--- config.mk ---
export PLATFORM = ihp-sg13g2
export DESIGN_NAME = pipelined_normalizer_32
export DESIGN_NICKNAME = d
export VERILOG_FILES = /design/src/rtl/norm_pkg.sv /design/src/rtl/norm_stage.sv /design/src/rtl/pipelined_normalizer_32.sv
export SDC_FILE = /design/constraint.sdc
export NUM_CORES = 1
export LEC_CHECK = 0
export ABC_AREA = 1
export BUFFER_PORTS_ARGS = -buffer_cell sg13g2_buf_2
export CORE_MARGIN = 20
export CORE_UTILIZATION = 30
export CTS_CLUSTER_SIZE = 7
export DETAILED_ROUTE_END_ITERATION = 10
export PLACE_DENSITY_LB_ADDON = 0.25
export SLEW_MARGIN = 30
export SYNTH_ARGS = -nofsm -noshare
export SYNTH_HDL_FRONTEND = slang
export SYNTH_SLANG_ARGS = --single-unit
--- constraint.sdc ---
create_clock -name clk -period 0.9 [get_ports clk]
set_input_delay 0.09 -clock clk [delete_from_list [all_inputs] [get_ports clk]]
set_output_delay 0.09 -clock clk [all_outputs]
set_load 0.01 [all_outputs]
--- src/rtl/norm_pkg.sv ---
// rtl/norm_pkg.sv - shared constants and stage record for the leading-zero normalizer
package norm_pkg;

  localparam int WIDTH = 32;
  localparam int TAG_W = 4;
  localparam int S     = $clog2(WIDTH);
  localparam int SHW   = S + 1;

  // One pipeline slot: the word in flight, the shift bits decided so far,
  // and the sideband tag that rides along untouched.
  typedef struct packed {
    logic             valid;
    logic [WIDTH-1:0] data;
    logic [SHW-1:0]   shamt;
    logic [TAG_W-1:0] tag;
  } stage_t;

endpackage

--- src/rtl/norm_stage.sv ---
// rtl/norm_stage.sv - one normalization level: shift left by W when the top W bits are zero
module norm_stage
  import norm_pkg::*;
#(
  parameter int W   = 1,
  parameter int BIT = 0
) (
  input  logic   clk,
  input  logic   reset,
  input  logic   enable,
  input  stage_t in_stage,
  output stage_t out_stage
);

  stage_t stage_d;
  stage_t stage_q;
  logic   top_zero;

  // Decide this level's shift; hold everything (valid included) while stalled.
  always_comb begin
    top_zero = (in_stage.data[WIDTH-1 -: W] == '0);
    stage_d  = stage_q;
    if (enable) begin
      stage_d = in_stage;
      if (top_zero) begin
        stage_d.data       = in_stage.data << W;
        stage_d.shamt[BIT] = 1'b1;
      end
    end
  end

  // Stage register with synchronous clear.
  always_ff @(posedge clk) begin
    if (reset) begin
      stage_q <= '0;
    end else begin
      stage_q <= stage_d;
    end
  end

  assign out_stage = stage_q;

endmodule

--- src/rtl/pipelined_normalizer_32.sv ---
// rtl/pipelined_normalizer_32.sv - pipelined leading-zero normalizer with valid/ready handshake
module pipelined_normalizer_32
  import norm_pkg::*;
(
  input  logic             clk,
  input  logic             reset,
  input  logic             in_valid,
  output logic             in_ready,
  input  logic [WIDTH-1:0] in_data,
  input  logic [TAG_W-1:0] in_tag,
  output logic             out_valid,
  input  logic             out_ready,
  output logic [WIDTH-1:0] out_data,
  output logic [SHW-1:0]   out_shamt,
  output logic             out_zero,
  output logic [TAG_W-1:0] out_tag
);

  stage_t chain [S+1];
  logic   advance;
  logic   last_zero;

  // Global stall: the whole pipe moves only when the output slot is empty or drained.
  assign advance  = ~chain[S].valid | out_ready;
  assign in_ready = advance;

  // A bubble enters stage 0 whenever in_valid is low and the pipe advances.
  assign chain[0] = '{valid: in_valid, data: in_data, shamt: '0, tag: in_tag};

  // Coarsest shift first: 16, 8, 4, 2, 1 for a 32-bit word.
  for (genvar k = 0; k < S; k++) begin : g_stage
    norm_stage #(
      .W   (WIDTH >> (k + 1)),
      .BIT (S - 1 - k)
    ) u_stage (
      .clk       (clk),
      .reset     (reset),
      .enable    (advance),
      .in_stage  (chain[k]),
      .out_stage (chain[k+1])
    );
  end

  // Zero fix-up on the last register: an all-zero word never gets its MSB set,
  // so report the full width as the shift amount.
  always_comb begin
    last_zero = chain[S].valid & ~chain[S].data[WIDTH-1];
    out_valid = chain[S].valid;
    out_zero  = last_zero;
    out_shamt = last_zero ? SHW'(WIDTH) : chain[S].shamt;
    out_data  = chain[S].data;
    out_tag   = chain[S].tag;
  end

endmodule

# After elaboration in Yosys (flattened, before gate mapping)
# Index checks and enable logic that the tools add are counted.
# W data, S select, Z words.
# op_classes
mux	11
bitwise_logic	4
n_reduce_logical	4
# ops
operator	count
$mux W32	5
$logic_not A16 Y1	1
$logic_not A8 Y1	1
$mux W6	1
$mux W1	5
$logic_not A4 Y1	1
$logic_not A2 Y1	1
$not A1 Y1	2
$and A1 B1 Y1	1
$or A1 B1 Y1	1
# totals
register_bits	200
in_bits	40
output_inout_bits	45
wordCells	39

# Logic depth before layout (Yosys ltp)
# Gate-level depths: netlist of the first run.
# depth
ltp_word	3
depth_mapped	8
mapped_depth_nobuf	6

# By module
# Synthesis of the first run repeated with hierarchy kept, for this count alone.
# hier_totals
hier_cells	1382
hier_area_um2	21805.5
# modules_own_cells
module	instances	cells_each	area_each_um2	seq_area_each_um2
norm_stage (g_stage[4].u_stage)	1	316	5318.0	2106.5
norm_stage (g_stage[2].u_stage)	1	300	4443.5	2106.5
norm_stage (g_stage[1].u_stage)	1	240	4055.2	2106.5
norm_stage (g_stage[3].u_stage)	1	255	3937.2	2106.5
norm_stage (g_stage[0].u_stage)	1	255	3911.8	2106.5
pipelined_normalizer_32	1	16	139.7	0.0

# Worst setup path after synthesis of the first run
# Ideal clock, no wire load.
# synth_path
path_type	register to register
startpoint	reg g_stage[4].u_stage.stage_q (netlist bit g_stage[4].u_stage.out_stage[42])
endpoint	reg g_stage[3].u_stage.stage_q (netlist bit g_stage[3].u_stage.out_stage[39])
setup_ns	0.122
t_arrival_ns	0.747
required_time_ns	0.778
setup_slack_ns	0.032
stages_incl_launch_ff	9
n_path_buf	4
synth_period_minus_slack_ns	0.868
path_cell_list	dfrbpq_1 > inv_2 > nor2_2 > buf_8 > inv_4 > buf_8 > buf_8 > buf_4 > a21oi_2
# synth_via
elab_chain_len	2
# synth_lines
element	line	text
from (decl)	norm_stage.sv:16	stage_t stage_q;
from (signal assigned)	norm_stage.sv:37	stage_q <= stage_d;
$not A1 Y1	pipelined_normalizer_32.sv:24	assign advance = ~chain[S].valid | out_ready;
$or A1 B1 Y1	pipelined_normalizer_32.sv:24	
to (signal assigned)	norm_stage.sv:37	
to (decl)	norm_stage.sv:16	
# No other way between the ends.
# A chain may end at the register's enable or synchronous reset.

# Worst setup path in the final report of the first run
# layout_path
startpoint	reg g_stage[4].u_stage.stage_q (netlist bit g_stage[4].u_stage.out_stage[42])
endpoint	reg g_stage[0].u_stage.stage_q (netlist bit g_stage[0].u_stage.out_stage[39])
# layout_via
elab_chain_len	2
# layout_lines
element	line
$not A1 Y1	pipelined_normalizer_32.sv:24
$or A1 B1 Y1	pipelined_normalizer_32.sv:24
to (signal assigned)	norm_stage.sv:37
to (decl)	norm_stage.sv:16
# No other way between the ends.

==> impl_metrics.toml, run 1 <==
[floorplanning]
core_area_um2 = 59800
ioPinCount = 85
initial_core_util = 0.308
tapCellCount = 0
dieHeight_um = 288
die_w_um = 288
rows = 64
die_area_um2 = 82700

[sta]
slew_headroom = 0.904
drv_slew = 0
fanout_violations = 1
fin_worst_skew_ns = 0.00970
worst_pin_slew_ns = 0.240
finalCritPeriodShare = 1.25
rsz0062_at_grt = "yes"
fin_tns_setup_ns = -20.67
max_freq_ghz = 0.892
setup_slack_ns = -0.221
period_needed_ns = 1.12
finalHoldViolations = 0
finalSetupViolations = 199

[synth]
synth-xor-area-share = 0
ys_types = 22
synthTopCellsByArea = "dfrbpq_1 53%, o21ai_1 13%, a21oi_1 9.3%"
synth_flop_cell = "dfrbpq_1"
synth_top_area_frac = 0.533
ys_top_cells_by_count = "257 x o21ai_1, 200 x dfrbpq_1, 189 x a21oi_1, 71 x nand2b_1, 64 x nand2_1"
yosysMostFrequentCell = "o21ai_1"
synth-compound-area-share = 0.249
synth_comb_area_leader = "compound AO/OA/AOI/OAI gates"
synthMuxAreaShare = 0
syn_area_per_cell_um2 = 16.3
yosysWarnings = 1
synthSimpleGateAreaFrac = 0.118
yosysSeqAreaShare = 0.533
ys_ff_latch = 200
synth_area_um2 = 18400
synthCells = 1131
synth_area_leader_cell = "dfrbpq_1"

[global_routing]
grt_pass1_vias = 8912
grt_max_degree = 17
antenna_found_initial = 0
grt.overflow.total = 0
grt_pass1_wl_mm = 56.0
grt_usage = 0.0576

[critical_path]
reg2reg_slack_ns = -0.22
ff2ff_path_depth = 10
crit_arrival_ns = 1.37
worst_r2r_endpoint = "g_stage[0].u_stage.out_stage[39]$_SDFFE_PP0P_"
r2r-start = "g_stage[4].u_stage.out_stage[42]$_SDFFE_PP0P_"
start_kind = "flip-flop"
cp-endpoint = "g_stage[0].u_stage.out_stage[39]$_SDFFE_PP0P_"
crit_path_max_fanout = 8
crit_required_ns = 1.15
crit_start = "g_stage[4].u_stage.out_stage[42]$_SDFFE_PP0P_"
end_kind = "flip-flop"
path_class = "reg -> reg"

[pwr]
clock_power_share = 0.346
p_comb_frac = 0.093
seq_power_share = 0.560
powerDensity_nw_per_um2 = 902
p_leak_nw = 2320
switching_share = 0.178
vdd.ir_drop.worst_uv = 13000
power.internal_mw = 19.2
fin_total_pwr_mw = 23.3
p_sw_mw = 4.15

[drt]
drc = 0
wl_per_cell_um = 22.4
drt_iter0_markers = 318
first_pass_iters = 4
vias_per_cell = 5.22
vias = 8523
drtAntennaViolNets = 0
wl_mm = 36.5

[final_layout]
diodes = 0
drive_gt1_frac = 0.250
finalNetCount = 1667
largest_reg_flops = 200
n_fill_cell = 3653
final_core_util = 0.433
syn2layout_area_growth_pct = 40.7
final_area_um2 = 25900

[flow_run]
drv_cap = 0

[clock_tree]
cts_tree = "built"
cts-root-buf = "buf_8"
clk_latency_ns = 0.38
clock_path_buffers = 3
numCtsBuffers = 49
clock-sinks = 200
clk_pin_slew_ns = 0.03
htree_levels = 5

[outcome]
violations = "fanout limit, setup timing"
outcome = "finished with violations"

[min_path]
hold_class = "in -> reg"
hp-start = "in_data[30]"

[place]
io_buffers = 84
dpl_cell_area_um2 = 21900
gp_congestion = 0.512
post-dp-hpwl_mm = 27.6
pre_cts_ws_ns = -0.217
through the flow:
step / hold slack, ns / instances
finish: 0.0231 / 1633
CTS: 0.00364 / 1617
floorplan: 0.226 / 1330
detailed placement: 0.278 / 1520
global route: 0.0136 / 1633
global placement: 0.276 / 1518
routing by layer:
metal   global-route usage  wire length [µm]
Metal3              0.0958             16400
Metal4                   0               561
Metal5                   0                 0
Metal2               0.139             19500
placed cells by master, fill, tap and decap left out:
cell,count
nand2b_1,71
nor2b_2,16
nand2_1,43
inv_2,2
nor2b_1,9
nand3_1,26
dfrbpq_1,197
buf_1,118
inv_1,63
nor2_2,31
buf_8,85
nor3_2,1
dfrbpq_2,3
a22oi_1,8
inv_4,2
a21oi_2,42
o21ai_1,257
nand2_2,35
dlygate4sd3_1,35
nor2_1,19
buf_16,52
a21oi_1,178
buf_4,33
buf_2,107
tiehi,200
power by group through the flow:
stage | Combinational (mW) | Clock (mW) | Sequential, mW
floorplan | 1.25 | 0 | 13.1
global placement | 1.92 | 0 | 13.2
detailed placement | 1.93 | 0 | 13.2
CTS | 2.06 | 8.25 | 13.1
global route | 2.44 | 8.61 | 13.1
finish | 2.17 | 8.09 | 13.1
worst min-delay path by stage:
stage	to	slack, ns	cells after the start
after floorplan	g_stage[0].u_stage.out_stage[0]$_SDFFE_PP0P_	0.23	2
after global placement	g_stage[1].u_stage.out_stage[42]$_SDFFE_PP0P_	0.28	2
after detailed placement	g_stage[2].u_stage.out_stage[0]$_SDFFE_PP0P_	0.28	2
after CTS	g_stage[0].u_stage.out_stage[40]$_SDFFE_PP0P_	0.004	4
after global routing	g_stage[0].u_stage.out_stage[40]$_SDFFE_PP0P_	0.01	4
final	g_stage[0].u_stage.out_stage[40]$_SDFFE_PP0P_	0.02	4
kinds of logic (layout without fill, tap and decap cells):
| family | after synthesis | after routing |
|---|---|---|
| AOI/OAI and AO/OA | 485 | 485 |
| and+or+nand+nor | 251 | 251 |
| DFF | 200 | 200 |
| buffers and inverters | 194 | 497 |
| other | 1 | 200 |
critical path, stage by stage, from the launching register on:
cell and delay (ns):
dfrbpq_2 0.19, inv_2 0.03, nor2_2 0.09, buf_2 0.14
buf_8 0.11, buf_16 0.09, buf_16 0.07, buf_16 0.07
buf_1 0.06, o21ai_1 0.06, a21oi_1 0.08
cell type report:
| cell class | instances | area (µm²) | share of cell area |
|---|---|---|---|
| timing repair buffer | 381 | 5740 | 0.222 |
| inverter | 59 | 336 | 0.0130 |
| clock buffer | 49 | 1500 | 0.0581 |
| sequential | 200 | 9800 | 0.379 |
| multi-input combinational | 736 | 6990 | 0.270 |
| clock inverter | 8 | 43.5 | 0.00168 |
| tie | 200 | 1450 | 0.0561 |
repair_timing:
item / CTS / global route
setup endpoints to repair: 175 / 206
resized for setup: 31 / 165
endpoints found under the hold margin: 29 / 0
setup buffers: 6 / 19
hold buffers: 35 / 0
pin swaps: 2 / 51
(Power assumes the default switching activity.)
==> inputs of run 2 (changes only) <==
--- a/config.mk
+++ b/config.mk
@@ -12,6 +12,7 @@
 export CTS_CLUSTER_SIZE = 7
 export DETAILED_ROUTE_END_ITERATION = 10
 export PLACE_DENSITY_LB_ADDON = 0.25
+export RECOVER_POWER = 100
 export SLEW_MARGIN = 30
 export SYNTH_ARGS = -nofsm -noshare
 export SYNTH_HDL_FRONTEND = slang
==> run 2 against run 1 <==
Worst hold slack improved by 0.0015 ns. Critical endpoint unchanged. Setup slack got worse by 0.0012 ns. Largest cell class unchanged. Critical path type unchanged. Total power fell by 0.12%. The flow still finishes with violations (fanout limit, setup timing). Sequential cell count did not move. Critical path depth did not move. Clock skew barely moved. Fmax fell by 0.10%. Register-to-register slack barely moved. Final cell count did not move.
==> impl_metrics.toml, run 2 (same netlist as run 1, synthesis figures left out) <==
[outcome]
outcome = "finished with violations"
violations = "fanout limit, setup timing"

[pwr]
fin_total_pwr_mw = 23.3
power.internal_mw = 19.2
p_comb_frac = 0.092
seq_power_share = 0.561
powerDensity_nw_per_um2 = 903
p_leak_nw = 2320
vdd.ir_drop.worst_uv = 13000
switching_share = 0.178
clock_power_share = 0.347
p_sw_mw = 4.15

[place]
gp_congestion = 0.512
post-dp-hpwl_mm = 27.6
io_buffers = 84
pre_cts_ws_ns = -0.217

[global_routing]
grt_max_degree = 17
antenna_found_initial = 0
grt.overflow.total = 0
grt_pass1_vias = 8912
grt_pass1_wl_mm = 56.0
grt_usage = 0.0576

[drt]
drt_iter0_markers = 321
first_pass_iters = 4
vias = 8528
drc = 0
routed-wl-metal3_mm = 16.4
wl_per_cell_um = 22.3
drt-metal2-wl_mm = 19.5
wl_mm = 36.5
vias_per_cell = 5.22
drtAntennaViolNets = 0
metal4WireLength_um = 582

[sta]
fin_tns_setup_ns = -21.17
finalCritPeriodShare = 1.25
slew_headroom = 0.904
fin_worst_skew_ns = 0.00972
fanout_violations = 1
finalSetupViolations = 199
worst_pin_slew_ns = 0.240
rsz0062_at_grt = "yes"
drv_slew = 0
max_freq_ghz = 0.891
finalHoldViolations = 0
period_needed_ns = 1.12
setup_slack_ns = -0.222

[floorplanning]
die_area_um2 = 82700
initial_core_util = 0.308
ioPinCount = 85
core_area_um2 = 59800
tapCellCount = 0
rows = 64
dieHeight_um = 288
die_w_um = 288

[critical_path]
crit_start = "g_stage[4].u_stage.out_stage[42]$_SDFFE_PP0P_"
crit_path_max_fanout = 8
end_kind = "flip-flop"
path_class = "reg -> reg"
reg2reg_slack_ns = -0.22
cp-endpoint = "g_stage[0].u_stage.out_stage[39]$_SDFFE_PP0P_"
worst_r2r_endpoint = "g_stage[0].u_stage.out_stage[39]$_SDFFE_PP0P_"
crit_arrival_ns = 1.37
crit_required_ns = 1.15
ff2ff_path_depth = 10
start_kind = "flip-flop"
r2r-start = "g_stage[4].u_stage.out_stage[42]$_SDFFE_PP0P_"

[clock_tree]
clock_path_buffers = 3
clk_latency_ns = 0.38
clk_pin_slew_ns = 0.03
cts_tree = "built"
cts-root-buf = "buf_8"
numCtsBuffers = 49
clock-sinks = 200
htree_levels = 5

[final_layout]
drive_gt1_frac = 0.228
seqCellArea_um2 = 9800
syn2layout_area_growth_pct = 40.3
most-common-layout-cells = "257 x o21ai_1, 200 x tiehi, 197 x dfrbpq_1"
final_common_cell = "o21ai_1"
multi_input_area_um2 = 6990
n_fill_cell = 3657
finalNetCount = 1667
largest_reg_flops = 200
diodes = 0

[flow_run]
drv_cap = 0

[min_path]
hold_class = "in -> reg"
## run 2: critical path, stage by stage, from the launching register on
cell and delay (ns):
dfrbpq_2 0.19, inv_2 0.03, nor2_2 0.09, buf_2 0.14, buf_8 0.11, buf_16 0.09, buf_16 0.07, buf_16 0.07
buf_1 0.06, o21ai_1 0.06, a21oi_1 0.08
## run 2: routing by layer
| metal | GRT usage | part of all wire |
|---|---|---|
| Metal2 | 0.139 | 0.54 |
| Metal3 | 0.0958 | 0.45 |
| Metal4 | 0 | 0.016 |
| Metal5 | 0 | 0 |
## run 2: worst min path at each step
stage,slack (ns),from,cells past startpoint,to
2_1_floorplan,0.23,in_tag[0],2,g_stage[0].u_stage.out_stage[0]$_SDFFE_PP0P_
3_3_place_gp,0.28,g_stage[0].u_stage.out_stage[42]$_SDFFE_PP0P_,2,g_stage[1].u_stage.out_stage[42]$_SDFFE_PP0P_
3_5_place_dp,0.28,g_stage[2].u_stage.out_stage[0]$_SDFFE_PP0P_,2,g_stage[2].u_stage.out_stage[0]$_SDFFE_PP0P_
4_1_cts,0.004,in_data[30],4,g_stage[0].u_stage.out_stage[40]$_SDFFE_PP0P_
5_1_grt,0.01,in_data[30],4,g_stage[0].u_stage.out_stage[40]$_SDFFE_PP0P_
6_report,0.02,in_data[30],4,g_stage[0].u_stage.out_stage[40]$_SDFFE_PP0P_
## run 2: cell type report
class / count / share of cell area
clock inverter: 8 / 0.00169
multi-input combinational: 736 / 0.271
inverter: 59 / 0.0130
sequential: 200 / 0.380
tie: 200 / 0.0563
timing repair buffer: 381 / 0.220
clock buffer: 49 / 0.0583
## run 2: timing repair
action | in CTS | in global routing
setup buffers | 6 | 19
gates resized for setup | 31 | 165
hold endpoints to repair | 29 | 0
pin swaps | 2 | 51
endpoints found under the setup margin | 175 | 206
hold buffers | 35 | 0
## run 2: per-stage QoR
| stage | util | hold slack (ns) | instance area [µm²] | instances |
|---|---|---|---|---|
| floorplan | - | 0.226 | 19800 | 1330 |
| detailed placement | 0.366 | 0.278 | 21900 | 1520 |
| global placement | 0.365 | 0.276 | 21800 | 1518 |
| finish | 0.431 | 0.0246 | 25800 | 1633 |
| CTS | 0.405 | 0.00364 | 24200 | 1617 |
| global route | 0.431 | 0.0136 | 25800 | 1633 |
## run 2: power groups by stage
stage	Sequential [mW]	Combinational (mW)	Clock, mW
6_report	13.1	2.15	8.08
3_3_place_gp	13.2	1.92	0
2_1_floorplan	13.1	1.25	0
5_1_grt	13.1	2.42	8.61
4_1_cts	13.1	2.06	8.25
3_5_place_dp	13.2	1.93	0
